<file path="src/rtl/fifo_periph.sv">
// Memory-mapped 32-bit FIFO peripheral: DATA push/pop, STATUS occupancy, CTRL enable/clear, level irq.
// Optional sticky overflow/underflow flags in STATUS[3:2]: define FIFO_PERIPH_ERR_FLAGS_EN.
module fifo_periph #(
    parameter int unsigned DEPTH = 8
) (
    input  logic        clk,
    input  logic        reset,
    input  logic        busSel,
    input  logic        busRe,
    input  logic [1:0]  busWe,
    input  logic [31:0] busAddr,
    input  logic [31:0] busWData,
    output logic [31:0] busRData,
    output logic        irq
);
    localparam int unsigned AW = $clog2(DEPTH);
    localparam logic [AW:0] FULL_CNT = (AW + 1)'(DEPTH);

    typedef enum logic [1:0] {REG_DATA, REG_STATUS, REG_CTRL, REG_RSVD} reg_e;
    typedef enum logic [1:0] {OCC_EMPTY, OCC_PARTIAL, OCC_FULL} occ_e;

    function automatic occ_e occ_of(input logic [AW:0] c);
        if (c == '0)
            return OCC_EMPTY;
        else if (c == FULL_CNT)
            return OCC_FULL;
        else
            return OCC_PARTIAL;
    endfunction

    logic [31:0]   mem [DEPTH];
    logic [AW-1:0] wrptr, rdptr;
    logic [AW:0]   count, count_nxt;
    logic          irqEn, irqEn_nxt, irq_nxt;
    occ_e          occ;
    reg_e          regsel;
    logic          wr, rd, push, pop, clr, empty, full;
    logic          unused_addr_bits;
`ifdef FIFO_PERIPH_ERR_FLAGS_EN
    logic          ovf, udf, ovf_nxt, udf_nxt;
`endif

    assign unused_addr_bits = ^{busAddr[31:4], busAddr[1:0]};

    always_comb begin
        regsel = reg_e'(busAddr[3:2]);
        occ    = occ_of(count);
        empty  = (occ == OCC_EMPTY);
        full   = (occ == OCC_FULL);
        // A store claims the cycle; busRe is only honoured when no write strobe is present.
        wr     = busSel && (busWe != 2'b00);
        rd     = busSel && busRe && !wr;
        push   = wr && (regsel == REG_DATA) && !full;
        pop    = rd && (regsel == REG_DATA) && !empty;
        clr    = wr && (regsel == REG_CTRL) && busWData[1];
    end

    always_comb begin
        count_nxt = count;
        irqEn_nxt = irqEn;
        if (clr)
            count_nxt = '0;
        else if (push)
            count_nxt = count + 1'b1;
        else if (pop)
            count_nxt = count - 1'b1;
        if (wr && (regsel == REG_CTRL))
            irqEn_nxt = busWData[0];
`ifdef FIFO_PERIPH_ERR_FLAGS_EN
        ovf_nxt = ovf;
        udf_nxt = udf;
        if (clr) begin
            ovf_nxt = 1'b0;
            udf_nxt = 1'b0;
        end else begin
            if (wr && (regsel == REG_STATUS)) begin
                if (busWData[2]) ovf_nxt = 1'b0;
                if (busWData[3]) udf_nxt = 1'b0;
            end
            if (wr && (regsel == REG_DATA) && full)  ovf_nxt = 1'b1;
            if (rd && (regsel == REG_DATA) && empty) udf_nxt = 1'b1;
        end
        irq_nxt = irqEn_nxt && ((occ_of(count_nxt) != OCC_EMPTY) || ovf_nxt || udf_nxt);
`else
        irq_nxt = irqEn_nxt && (occ_of(count_nxt) != OCC_EMPTY);
`endif
    end

    // irq is registered from next-state so it follows the triggering access by exactly one cycle.
    always_ff @(posedge clk) begin
        if (reset) begin
            wrptr <= '0;
            rdptr <= '0;
            count <= '0;
            irqEn <= 1'b0;
            irq   <= 1'b0;
`ifdef FIFO_PERIPH_ERR_FLAGS_EN
            ovf   <= 1'b0;
            udf   <= 1'b0;
`endif
        end else begin
            count <= count_nxt;
            irqEn <= irqEn_nxt;
            irq   <= irq_nxt;
`ifdef FIFO_PERIPH_ERR_FLAGS_EN
            ovf   <= ovf_nxt;
            udf   <= udf_nxt;
`endif
            if (clr) begin
                wrptr <= '0;
                rdptr <= '0;
            end else begin
                if (push) wrptr <= wrptr + 1'b1;
                if (pop)  rdptr <= rdptr + 1'b1;
            end
        end
    end

    always_ff @(posedge clk) begin
        if (push && !reset)
            mem[wrptr] <= busWData;
    end

    always_comb begin
        busRData = '0;
        if (busSel) begin
            case (regsel)
                REG_DATA: begin
                    if (!empty) busRData = mem[rdptr];
                end
                REG_STATUS: begin
                    busRData[0]        = empty;
                    busRData[1]        = full;
                    busRData[8 +: AW+1] = count;
`ifdef FIFO_PERIPH_ERR_FLAGS_EN
                    busRData[2]        = ovf;
                    busRData[3]        = udf;
`endif
                end
                REG_CTRL: busRData[0] = irqEn;
                default: ;
            endcase
        end
    end
endmodule

</file>
<file path="config.mk">
export PLATFORM = asap7
export DESIGN_NAME = fifo_periph
export DESIGN_NICKNAME = d
export VERILOG_FILES = /design/src/rtl/fifo_periph.sv
export SDC_FILE = /design/constraint.sdc
export NUM_CORES = 1
export LEC_CHECK = 0
export ABC_AREA = 1
export BUFFER_PORTS_ARGS = -buffer_cell BUFx2_ASAP7_75t_R
export CORE_MARGIN = 2
export CORE_UTILIZATION = 55
export CORNER = BC
export CTS_CLUSTER_DIAMETER = 30
export CTS_CLUSTER_SIZE = 25
export DETAILED_ROUTE_END_ITERATION = 7
export PLACE_DENSITY = 0.79
export SLEW_MARGIN = 0
export SYNTH_ARGS = -nofsm -noshare
export SYNTH_HDL_FRONTEND = slang
export SYNTH_SLANG_ARGS = --single-unit
</file>
<file path="constraint.sdc">
# times in ps, capacitances in fF
create_clock -name clk -period 250 [get_ports clk]
set_clock_uncertainty 15 [all_clocks]
set_input_delay 50 -clock clk [delete_from_list [all_inputs] [get_ports clk]]
set_output_delay 50 -clock clk [all_outputs]
set_load 5 [all_outputs]
</file>
---- After elaboration in Yosys (flattened, before gate mapping) ----
Memories as Yosys holds them, arrays and structs flattened. A register that Yosys moved wholly into a read port is not among the register bits.
Cells that the tools add are included.
word-level totals
  RAM bits ................................ 256
  flip-flop bits (word level) ............. 12
  logic and storage cells ................. 56
  memories kept ........................... 1
  output and inout port bits .............. 33
cells by class
  reductions and logical operators ........ 22
  equality and inequality tests ........... 5
  add/sub/neg operators ................... 4
  multiplexer cells ....................... 19
memory list
  name  depth  bits a word  rd ports  clocked after memory_dff  write ports  RTL line  RTL
  mem   8      32           1         1                         1            31        logic [31:0] mem [DEPTH];
operators with widths
  operator             number
  $mux 32              2
  $mux 20              1
  $mux 4               3
  $logic_and 1x1->1    11
  $eq 4x4->1 const B   2
  $logic_not 4->1      2
  $mux 2               4
  $pmux 4 s2           1
  $add 3x1->3 const B  2
  $mux 3               2
  $mux 6               1
  $add 4x1->4 const B  1
  $eq 2x2->1 const B   2
  $logic_not 1->1      4
  $logic_not 2->1      2
  $reduce_bool 2->1    2
  $sub 4x1->4 const B  1
  $mux 1               3
  $pmux 1 s3           1
  $eq 2x1->1 const B   1
  $pmux 1 s2           1
  $reduce_or 2->1      1

---- Logic depth before layout (Yosys ltp) ----
Gate-level depths: netlist of run 1.
  word-level depth ........................ 14
  depth in mapped cells ................... 11
  mapped depth without buffers ............ 10

---- Worst setup path after synthesis of run 1 ----
Ideal clock, no wire load.
  path kind ............................... register to output
  start ................................... reg count[3]
  end ..................................... out busRData[30]
  cell stages (with the launch flop) ...... 6
  required time ........................... 185.0 ps
  buffers on the path ..................... 1
  path slack .............................. 0.4 ps
  data arrival time ....................... 184.6 ps
  cells stage by stage .................... DFFHQNx1 > AND4x1 > NOR2x1 > NAND2x1 > BUFx2 > NOR3x1
on the way
  cells in the longest elaborated chain, start to end .. 7
  elaborated cells on any way between the ends .. 8
  classes of those cells .................. eq/ne: 1; mux: 5; reduce/logical: 2
RTL lines
  element                 RTL line  RTL
  start, declared         33        logic [AW:0] count, count_nxt;
  start signal, assigned  102       count <= count_nxt;
  $eq 4x4->1              25        else if (c == FULL_CNT)
  $mux 2                  25
  $mux 2 *                23        if (c == '0)
  $logic_not 2->1 *       48        empty = (occ == OCC_EMPTY);
  $mux 32 *               129       if (!empty) busRData = mem[rdptr];
  $mux 20 *               127       case (regsel)
  $mux 32 *               126       if (busSel) begin
  end, declared           13        output logic [31:0] busRData,
Mark *: on every way between the ends. The rest lies on a longest branch, timed or not.

==> results of run 1 <==
==> where the power goes <==
group | internal [mW] | leakage, nW | total (mW) | switching, mW
clock | 0.271 | 2.28 | 0.768 | 0.497
sequential | 1.75 | 35.9 | 1.79 | 0.0398
combinational | 0.250 | 112 | 0.440 | 0.189
==> worst max-delay path, delay by kind of cell (launching register included) <==
| kind | cells | cell delay (ps) |
|---|---|---|
| AND/OR/NAND/NOR | 1 | 14 |
| flip-flops | 1 | 61 |
| buffers and inverters | 3 | 61 |
| AO/OA/AOI/OAI | 3 | 46 |
==> flip-flops by register name, summed over array words and instances (netlist names), named ones only <==
| signal | cells |
|---|---|
| irq | 1 |
| wrptr | 3 |
| mem | 256 |
| count | 4 |
| rdptr | 3 |
| irqEn | 1 |
==> cells by family (layout without fill, tap and decap cells) <==
logic type      count (synthesis)  count (layout)  share of synthesized area (%)
xor+xnor                        1               1                         0.0867
simple gates                  361             361                           17.7
compound gates                604             604                           32.9
buf+inv                       198             352                           6.64
flops                         271             271                           42.7
==> Yosys cell counts, types with 2 or more instances <==
| cell | n | area share, % |
|---|---|---|
| NOR2x1 | 61 | 2.9 |
| AO221x1 | 2 | 0.16 |
| AO21x2 | 22 | 1.2 |
| NAND3x1 | 2 | 0.17 |
| BUFx3 | 25 | 1.2 |
| NOR2x2 | 5 | 0.39 |
| OA21x2 | 258 | 14 |
| AOI211x1 | 25 | 2.4 |
| OR2x2 | 2 | 0.095 |
| INVx1 | 92 | 2.2 |
| BUFx2 | 75 | 3.0 |
| AOI21x1 | 15 | 0.95 |
| BUFx6f | 3 | 0.24 |
| DFFHQNx1 | 271 | 43 |
| OAI21x1 | 38 | 2.4 |
| AND2x2 | 8 | 0.38 |
| NAND2x1 | 240 | 11 |
| AND3x1 | 30 | 1.4 |
| INVx2 | 3 | 0.095 |
| NOR3x1 | 3 | 0.26 |
| NAND2x2 | 8 | 0.63 |
| AO21x1 | 243 | 11 |
==> layout by cell type (no fill, tap or decap), drive strengths merged <==
master	instances
NOR3	3
DFFHQN	271
OR2	2
AND2	8
NAND2	248
BUF	256
OA22	1
OAI21	38
INV	96
AOI21	15
AO21	265
OA21	258
AO221	2
OR3	1
NOR2	66
XOR2	1
NAND3	2
AND3	30
AOI211	25
AND4	1
==> metal layers <==
metal	vias up	global-route usage (%)
M4	62	1.58
M1	5081	-
M2	6957	21.7
M5	0	1.02
M6	0	0
M3	664	18.1
M7	-	0
==> layout make-up <==
class / count / area (um^2) / share of cell area, %
multi-input combinational: 966 / 94.0 / 45.5
timing repair buffer: 237 / 22.5 / 10.9
sequential: 271 / 79.1 / 38.3
clock buffer: 19 / 2.70 / 1.31
tap: 134 / 3.91 / 1.89
clock inverter: 1 / 0.0729 / 0.0353
inverter: 95 / 4.26 / 2.06
==> per-stage QoR <==
stage | total power [mW] | TNS [ps]
2_1_floorplan | 2.20 | 0
5_1_grt | 3.07 | -2700
3_3_place_gp | 2.26 | -225
4_1_cts | 3.00 | -2363
3_5_place_dp | 2.27 | -267
6_report | 3.00 | -2380
==> timing repair <==
action                                  CTS  global route
setup buffers                             1             3
hold buffers                             73             1
gates resized for setup                  48            12
cloned                                    2             0
pin swaps                                 0             5
endpoints found under the setup margin   32            33
endpoints found under the hold margin   223             2
==> worst paths after layout <==
kind,from,end,slack (ps),depth (start not counted)
max,flip-flop,busRData[6],-80,7
min reg2reg,irqEn$_SDFF_PP0_,irqEn$_SDFF_PP0_,23,1
min,busWData[1],mem[7][1]$_DFFE_PP_,2,4
max reg2reg,count[1]$_SDFF_PP0_,mem[4][15]$_DFFE_PP_,8,9
==> results.md, run 1 <==
- Initial Util: 56.0%
- M3 wire length: 1.80 mm
- Fill count: 1,703
- Pleak: ~150 nW
- Crit-path max FO: 24
- Max frequency: 3.03 GHz
- Syn. warnings: 1
- Syn nets: 1,505
- Pre-CTS setup slack: -8.61 ps
- Setup violators final: 32
- Max Used Layer: M5
- # DRC: 0
- Drt wl/cell: about 2.2 um
- Drt via density: approximately 7.4
- CP max stage delay: 61 ps
- Maximum VDD drop: 0.00529 V
- Final slew viol count: 0
- Post-Syn Area per Cell: 0.129 um^2
- Largest net degree at the start of global routing: 42
- Async SR Flop Fraction: 0%
- Share of cells above drive strength 1: 36.1%
- Htree depth: 1
- Power Density: roughly 15,000 nW/um^2
- Gate Count Post-Synth: 1,435
- CP Launch Type: flip-flop
- Unique masters post-synth: 26
- Area Growth Syn to Fin: 11.6%
- Clock slew at reported path FFs: ~25 ps
- Worst Setup End Kind: output pin
- Run status: complete, but fails checks
- Worst hold path class: primary input to flip-flop
- Die Footprint: 499 um^2
- Critical path arrival: 265 ps
- CTS buffer count: 14
- M4 Wirelength: 376 um
- Tmin final: 330 ps
- Core area: about 330 um^2
- Vias in the first global route: 11,700
- Worst setup path class: flip-flop to output pin
- Sequential share of the synthesized area: a little over two fifths
- Antenna Cells: 0
- Finished Core Util: between 60% and 70%
- Worst slew margin: between 70% and 80%
- RSZ-0062 raised after global routing: yes
- Final nets: ~1,700
- TritonCTS clock tree: done
- CP Cell Sequence: BUFx12f, BUFx12f, NAND2x1, OA21x2, OA21x2, AOI211x1, BUFx3
- CP max-delay cell: DFFHQNx3
- PortBufs: 72
- Area after DPL: ~200 um^2
- Number of DRC markers in iteration 0: 230
- Die width: approximately 22 um
- Fin Hold WS: 2.43 ps
- Cell Count, Final, Fillers Out: 1,723
- Antenna Violating Nets Remaining: 0
- Final cell area excluding filler cells: 206 um^2
- Global-route wire length before repair: 5.93 mm
- Failing checks: negative setup slack
- Dpl cells: 1,623
- Worst-skew pair later-pin latency: 70 ps
- Final hold viol count: 0
- GRT Total Usage: just under 9%
- Maxcap violations: 0
- HPWL Detailed: 2.44 mm
- Req. time, crit path: 185 ps
- Chip height: 22.3 um
- Primary FF master, synth: DFFHQNx1
- Flop and latch count out of synthesis: 271
- Wirelength, routed: roughly 3.7 mm
- Tightest Pin Transition: 74.3 ps
- Rows: 67
- Total number of vias: around 13,000
- PnR worst setup slack: -79.6 ps
- Pre-antenna DRT Iters: 4
- Root Buffer: BUFx4
- Sink Count: 271
- Final RePlAce weighted congestion: about 0.56
- Global route overflow: 0
- Clk buf depth: 3
- Final Cycle Share: 132%
- Cell area after synthesis: 185 um^2
- Wl on M2: approximately 1.5 mm
- I/O pin count: 103
(Power assumes the default switching activity.)
==> inputs of run 2 (changes only) <==
--- a/config.mk
+++ b/config.mk
@@ -8,12 +8,11 @@
 export ABC_AREA = 1
 export BUFFER_PORTS_ARGS = -buffer_cell BUFx2_ASAP7_75t_R
 export CORE_MARGIN = 2
-export CORE_UTILIZATION = 55
+export CORE_UTILIZATION = 35
 export CORNER = BC
 export CTS_CLUSTER_DIAMETER = 30
 export CTS_CLUSTER_SIZE = 25
 export DETAILED_ROUTE_END_ITERATION = 7
-export PLACE_DENSITY = 0.79
 export SLEW_MARGIN = 0
 export SYNTH_ARGS = -nofsm -noshare
 export SYNTH_HDL_FRONTEND = slang
==> run 2 against run 1 <==
Against the previous run:
- the flow still finishes with violations (negative setup slack)
- clock-buffer cell count increased by 1
- setup slack improved by 9.0 ps
- register-to-register slack got worse by 13 ps
- non-clock buffer count decreased by 22
- critical path depth increased by 2
- hold slack improved by 1.3 ps
- critical endpoint is now busRData[9]
- global-route usage decreased by 2.4 points
==> results.md, run 2 (synthesized netlist as in run 1, its figures left out) <==
- Drt via density: 7.35 (-0.83%)
- Crit-path max FO: 11 (-54%)
- Most frequent cells in the layout: DFFHQNx1 (270), OA21x2 (258), AO21x1 (242), NAND2x1 (231), INVx1 (90)
- Initial Util: 35.6% (-20 points)
- Chip height: 27.0 um (+21%)
- Crit-path most repeated cell: AO21x1
- Area after DPL: 198 um^2 (+0.92%)
- Sink Count: 271 (unchanged)
- Pleak: 157 nW (+4.7%)
- Largest regs: mem x256, count x4
- CTS buffer count: 14 (unchanged)
- Final hold viol count: 0 (unchanged)
- Levels on crit path: 9 (+2)
- Global route overflow: 0 (unchanged)
- Die Footprint: 729 um^2 (+46%)
- PnR worst setup slack: -70.6 ps (+9.01 ps)
- Final nets: 1,633 (-1.3%)
- Reg2reg start: count[1]$_SDFF_PP0_
- Root Buffer: BUFx8
- Clock slew at reported path FFs: 17 ps (-8 ps)
- CP Cell Sequence: INVx3, BUFx6f, AO21x1, AO21x1, AND3x1, NOR2x1, NAND2x1, AOI21x1, BUFx3
- Reg area: 79.1 um^2 (unchanged)
- Largest net degree at the start of global routing: 34 (-19%)
- Total number of vias: 12,800 (-0.078%)
- CP max-delay cell: DFFHQNx3
- Failing checks: negative setup slack
- Worst setup path endpoint: busRData[9]
- GRT Total Usage: 6.44% (-2.4 points)
- M4 Wirelength: 258 um (-31%)
- Pre-antenna DRT Iters: 4 (unchanged)
- # DRC: 0 (unchanged)
- PortBufs: 72 (unchanged)
- Fill count: 2,508 (+47%)
- Critical R2R Capture: mem[3][26]$_DFFE_PP_
- Finished Core Util: 40.4% (-22 points)
- Area Growth Syn to Fin: 13.5%
- Die width: 27.0 um (+21%)
- Worst-skew pair later-pin latency: 63 ps (-7 ps)
- Maximum VDD drop: 0.00624 V (+18%)
- Worst slew margin: 73.4% (-3.4 points)
- Req. time, crit path: 185 ps (about the same)
- Setup violators final: 57 (+78%)
- Maxcap violations: 0 (unchanged)
- Design Power: 3.30 mW (+10%)
- Largest register FFs: 256 (unchanged)
- Global-route wire length before repair: 6.18 mm (+4.1%)
- Wirelength, routed: 4.11 mm (+10%)
- Share of cells above drive strength 1: 35.5% (-0.54 points)
- Buffers and inverters on the worst path: 3 (unchanged)
- Final Cycle Share: 128% (-3.6 points)
- Hold Path Origin: busWData[12]
- Number of DRC markers in iteration 0: 210 (-8.7%)
- CP max stage delay: 60 ps (-2 ps)
- Worst Setup End Kind: output pin
- Drt wl/cell: 2.36 um (+9.3%)
- Core area: 519 um^2 (+57%)
- RSZ-0062 raised after global routing: yes
- Largest Register: mem
- Wl on M2: 1.82 mm (+22%)
- HPWL Detailed: 2.69 mm (+10%)
- Antenna Cells: 0 (unchanged)
- Final RePlAce weighted congestion: 0.545 (-2.0%)
- Commonest non-fill, non-tap cell in the layout: DFFHQNx1
- Htree depth: 1 (unchanged)
- CP Launch Type: flip-flop
- Vias in the first global route: 11,600 (-0.95%)
- Antenna Violating Nets Remaining: 0 (unchanged)
- R2R Setup Slk: -5 ps (-13 ps)
- Rows: 84 (+25%)
- Multi-input logic area: 94.2 um^2 (+0.26%)
- Max frequency: 3.12 GHz (+2.8%)
- Tmin final: 321 ps (-9.01 ps)
- Critical path arrival: 256 ps (-9 ps)
- Worst hold path class: primary input to flip-flop
- Delay-heaviest family, CP: flip-flops
- Worst setup path class: flip-flop to output pin
- Power Density: 15,700 nW/um^2 (+8.3%)
- I/O pin count: 103 (unchanged)
- M3 wire length: 1.95 mm (+8.2%)
- Final cell area excluding filler cells: 210 um^2 (+1.7%)
- R2r worst-path depth: 11 (+2)
- Final slew viol count: 0 (unchanged)
- Run status: complete, but fails checks
- Tightest Pin Transition: 85.1 ps (+10.8 ps)
- TritonCTS clock tree: done
- Clk buf depth: 3 (unchanged)
[run 2: cell types whose count changed in the layout (fill, tap and decap cells not counted), sizes merged]
cell  delta
BUF     -21
[run 2: area by class of cell]
| type | count | share of cell area [%] |
|---|---|---|
| Inverter | 95 | 2.02 |
| Timing Repair Buffer | 215 | 10.8 |
| Clock inverter | 1 | 0.0347 |
| Multi-Input combinational cell | 966 | 44.9 |
| Clock buffer | 20 | 2.26 |
| Sequential cell | 271 | 37.7 |
| Tap cell | 168 | 2.33 |
[run 2: metal layers]
| layer | part of all wire (%) | global-route usage (%) |
|---|---|---|
| M2 | 44 | 16.1 |
| M3 | 47 | 12.9 |
| M4 | 6.3 | 0.963 |
| M5 | 1.9 | 1.14 |
| M6 | 0 | 0 |
| M7 | 0 | 0 |
[run 2: how the worst min path moves through the flow]
| stage | to | cells after the start |
|---|---|---|
| 3_3_place_gp | irqEn$_SDFF_PP0_ | 1 |
| 4_1_cts | mem[6][24]$_DFFE_PP_ | 3 |
| 5_1_grt | mem[3][2]$_DFFE_PP_ | 3 |
| 2_1_floorplan | irqEn$_SDFF_PP0_ | 1 |
| 6_report | mem[3][12]$_DFFE_PP_ | 3 |
| 3_5_place_dp | irqEn$_SDFF_PP0_ | 1 |
[run 2: tightest hold or removal path: cells and delay by family]
kind | cells | cell delay, ps
compound gates | 1 | 18
buf+inv | 2 | 28
[run 2: power by group]
part	switching (mW)	internal (mW)	total [mW]
logic	0.183	0.241	0.424
registers	0.0391	1.76	1.80
clock network	0.558	0.520	1.08
[run 2: repair_timing]
| item | 4_1_cts | 5_1_grt |
|---|---|---|
| pin swaps | 1 | 13 |
| setup buffers | 1 | 6 |
| resized for setup | 55 | 40 |
| endpoints found under the setup margin | 32 | 45 |
| hold endpoints to repair | 221 | 1 |
| gates cloned | 0 | 8 |
| hold buffers | 34 | 1 |
[run 2: stage by stage]
step           hold slack [ps]  worst slack (ps)  cells  TNS, ps
2_1_floorplan             21.3             0.361   1435        0
3_3_place_gp              23.2             -11.4   1665     -736
3_5_place_dp              23.2             -11.4   1665     -708
4_1_cts                  0.857             -67.8   1721    -2064
5_1_grt                  0.796             -78.9   1736    -3102
6_report                  3.77             -70.6   1736    -2186
==> inputs of run 3 (changes only) <==
--- a/config.mk
+++ b/config.mk
@@ -8,7 +8,7 @@
 export ABC_AREA = 1
 export BUFFER_PORTS_ARGS = -buffer_cell BUFx2_ASAP7_75t_R
 export CORE_MARGIN = 2
-export CORE_UTILIZATION = 35
+export CORE_UTILIZATION = 25
 export CORNER = BC
 export CTS_CLUSTER_DIAMETER = 30
 export CTS_CLUSTER_SIZE = 25
==> constraint.sdc (replaced) <==
# times in ps, capacitances in fF
create_clock -name clk -period 250 [get_ports clk]
set_clock_uncertainty 15 [all_clocks]
set_input_delay 50 -clock clk [delete_from_list [all_inputs] [get_ports clk]]
set_output_delay 50 -clock clk [all_outputs]
set_load 10 [all_outputs]
==> run 3 against run 2 <==
Against the previous run:
- the run still ends with negative setup slack unresolved
- non-clock buffer count up 98
- critical path depth down 1
- highest routed layer unchanged
- setup slack worse by 6.1 ps
- total power up 1.1%
- fmax down 1.9%
- cell count up 10%
- die area up 34%
- via count up 7.8%
- register-to-register slack worse by 14 ps
- global-route usage down 1.4 points
==> results.md, run 3 (synthesized netlist as in run 1, its figures left out) <==
- Run status: complete, but fails checks
- Failing checks: negative setup slack
- Crit-path max FO: 7 (-4)
- Die Footprint: 974 um^2 (+34%)
- Final RePlAce weighted congestion: 0.550 (+0.95%)
- Worst Hold Depth: 3 (unchanged)
- Critical path arrival: 262 ps (+6 ps)
- Share of cells above drive strength 1: 45.4% (+9.9 points)
- PortBufs: 72 (unchanged)
- Largest regs: mem x256, count x4
- Area Growth Syn to Fin: 27.5%
- Sink Count: 271 (unchanged)
- Antenna Violating Nets Remaining: 0 (unchanged)
- CP Launch Type: flip-flop
- M3 wire length: 2.44 mm (+25%)
- Design Power: 3.34 mW (+1.1%)
- Die width: 31.2 um (+16%)
- Chip height: 31.2 um (+16%)
- Sum Neg Setup Slack: -3687 ps (-1501 ps)
- Maxcap violations: 0 (unchanged)
- Rows: 100 (+19%)
- Final Cycle Share: 131% (+2.4 points)
- CTS buffer count: 14 (unchanged)
- Global-route wire length before repair: 6.40 mm (+3.7%)
- Htree depth: 1 (unchanged)
- Pleak: 201 nW (+28%)
- Total number of vias: 13,700 (+7.8%)
- PnR worst setup slack: -76.6 ps (-6.09 ps)
- Number of DRC markers in iteration 0: 265 (+26%)
- Wl on M2: 1.98 mm (+9.1%)
- Worst Setup End Kind: output pin
- Worst setup path class: flip-flop to output pin
- Pre-CTS setup slack: -16.2 ps (-4.87 ps)
- Fill count: 3,185 (+27%)
- GRT Total Usage: 5.04% (-1.4 points)
- Final slew viol count: 0 (unchanged)
- R2r worst-path depth: 14 (+3)
- Dpl cells: 1,758 (+5.6%)
- Initial Util: 25.3% (-10 points)
- Largest net degree at the start of global routing: 35 (+2.9%)
- Global route overflow: 0 (unchanged)
- Drt via density: 7.17 (-2.5%)
- RSZ-0062 raised after global routing: yes
- Root Buffer: BUFx8
- Max frequency: 3.06 GHz (-1.9%)
- Wirelength, routed: 4.95 mm (+20%)
- Final hold viol count: 0 (unchanged)
- Worst slew margin: 68.4% (-5.1 points)
- I/O pin count: 103 (unchanged)
- Req. time, crit path: 185 ps (about the same)
- Core area: 732 um^2 (+41%)
- Antenna Cells: 0 (unchanged)
- Pre-antenna DRT Iters: 4 (unchanged)
- Tightest Pin Transition: 101 ps (+16.2 ps)
- Final nets: 1,733 (+6.1%)
- Tmin final: 327 ps (+6.09 ps)
- Setup violators final: 227 (+300%)
- Worst hold path class: primary input to flip-flop
- HPWL Detailed: 2.84 mm (+5.5%)
- TritonCTS clock tree: done
- Commonest non-fill, non-tap cell in the layout: DFFHQNx1
- Power Density: 14,200 nW/um^2 (-10%)
- Vias in the first global route: 11,700 (+1.1%)
- M4 Wirelength: 408 um (+58%)
- Largest Register: mem
- Cell Count, Final, Fillers Out: 1,918 (+10%)
- # DRC: 0 (unchanged)
- Clock slew at reported path FFs: 17 ps (about the same)
- Worst-skew pair later-pin latency: 66 ps (+2 ps)
- Largest register FFs: 256 (unchanged)
- Clk buf depth: 3 (unchanged)
- Maximum VDD drop: 0.00543 V (-13%)
- Max Used Layer: M5
- Most frequent cells in the layout: DFFHQNx1 (269), OA21x2 (258), AO21x1 (243), NAND2x1 (152), BUFx6f (100)
- Drt wl/cell: 2.58 um (+9.1%)
==> run 3: cell count changes in the layout (fill, tap and decap cells not counted), moves of 4 or more <==
cell and change:
NAND2x2 +81, NAND2x1 -79, BUFx6f +51, BUFx12f +32, NOR2x1 -20, NOR2x2 +20
BUFx4f +8, BUFx3 +4
==> run 3: path summary, 6_finish.rpt <==
| kind | startpoint | end | slack (ps) |
|---|---|---|---|
| worst min register to register | irqEn$_SDFF_PP0_ | irqEn$_SDFF_PP0_ | 23 |
| worst max register to register | count[1]$_SDFF_PP0_ | mem[0][22]$_DFFE_PP_ | -18 |
| worst min-delay path | busWData[8] | mem[2][8]$_DFFE_PP_ | 3 |
| worst max-delay path | flip-flop | busRData[11] | -77 |
==> run 3: layout make-up <==
class / instances / area (um^2) / share of cell area (%)
Timing Repair Buffer: 313 / 39.9 / 16.9
Clock buffer: 19 / 4.67 / 1.98
Clock inverter: 1 / 0.0729 / 0.0309
Inverter: 95 / 4.24 / 1.80
Sequential cell: 271 / 79.1 / 33.5
Tap cell: 251 / 7.32 / 3.10
Multi-Input combinational cell: 968 / 101 / 42.6
==> run 3: report_power, final <==
group | switching [mW] | internal (mW) | total [mW]
Combinational | 0.200 | 0.262 | 0.462
Sequential | 0.0472 | 1.76 | 1.81
Clock | 0.552 | 0.515 | 1.07
Total | 0.800 | 2.54 | 3.34
==> run 3: critical path, stage by stage (launching register included) <==
cell and delay (ps):
DFFHQNx3 57, BUFx6f 21, BUFx6f 16, AO21x1 15, AO21x1 17, AO21x1 16, AO21x1 19, AOI21x1 12
BUFx6f 19
==> run 3: per-layer routing <==
layer  up-vias  global-route usage (%)
M4          93                   0.930
M5           0                   0.919
M6           0                       0
M2        7677                    12.4
M7           -                       0
M3         737                    10.2
M1        5238                       -
==> run 3: per-stage QoR <==
step,hold slack (ps),util [%],cell area [um^2]
global route,0.862,32.2,236
finish,3.31,32.2,236
detailed placement,23.8,27.5,201
global placement,23.0,27.5,201
CTS,0.457,29.0,212
floorplan,21.3,-,185
==> run 3: repair_timing <==
item	4_1_cts	5_1_grt
hold buffers	35	2
hold endpoints to repair	222	2
gates resized for setup	80	279
endpoints found under the setup margin	43	237
cloned	1	46
pin swaps	7	42
setup buffers	11	47
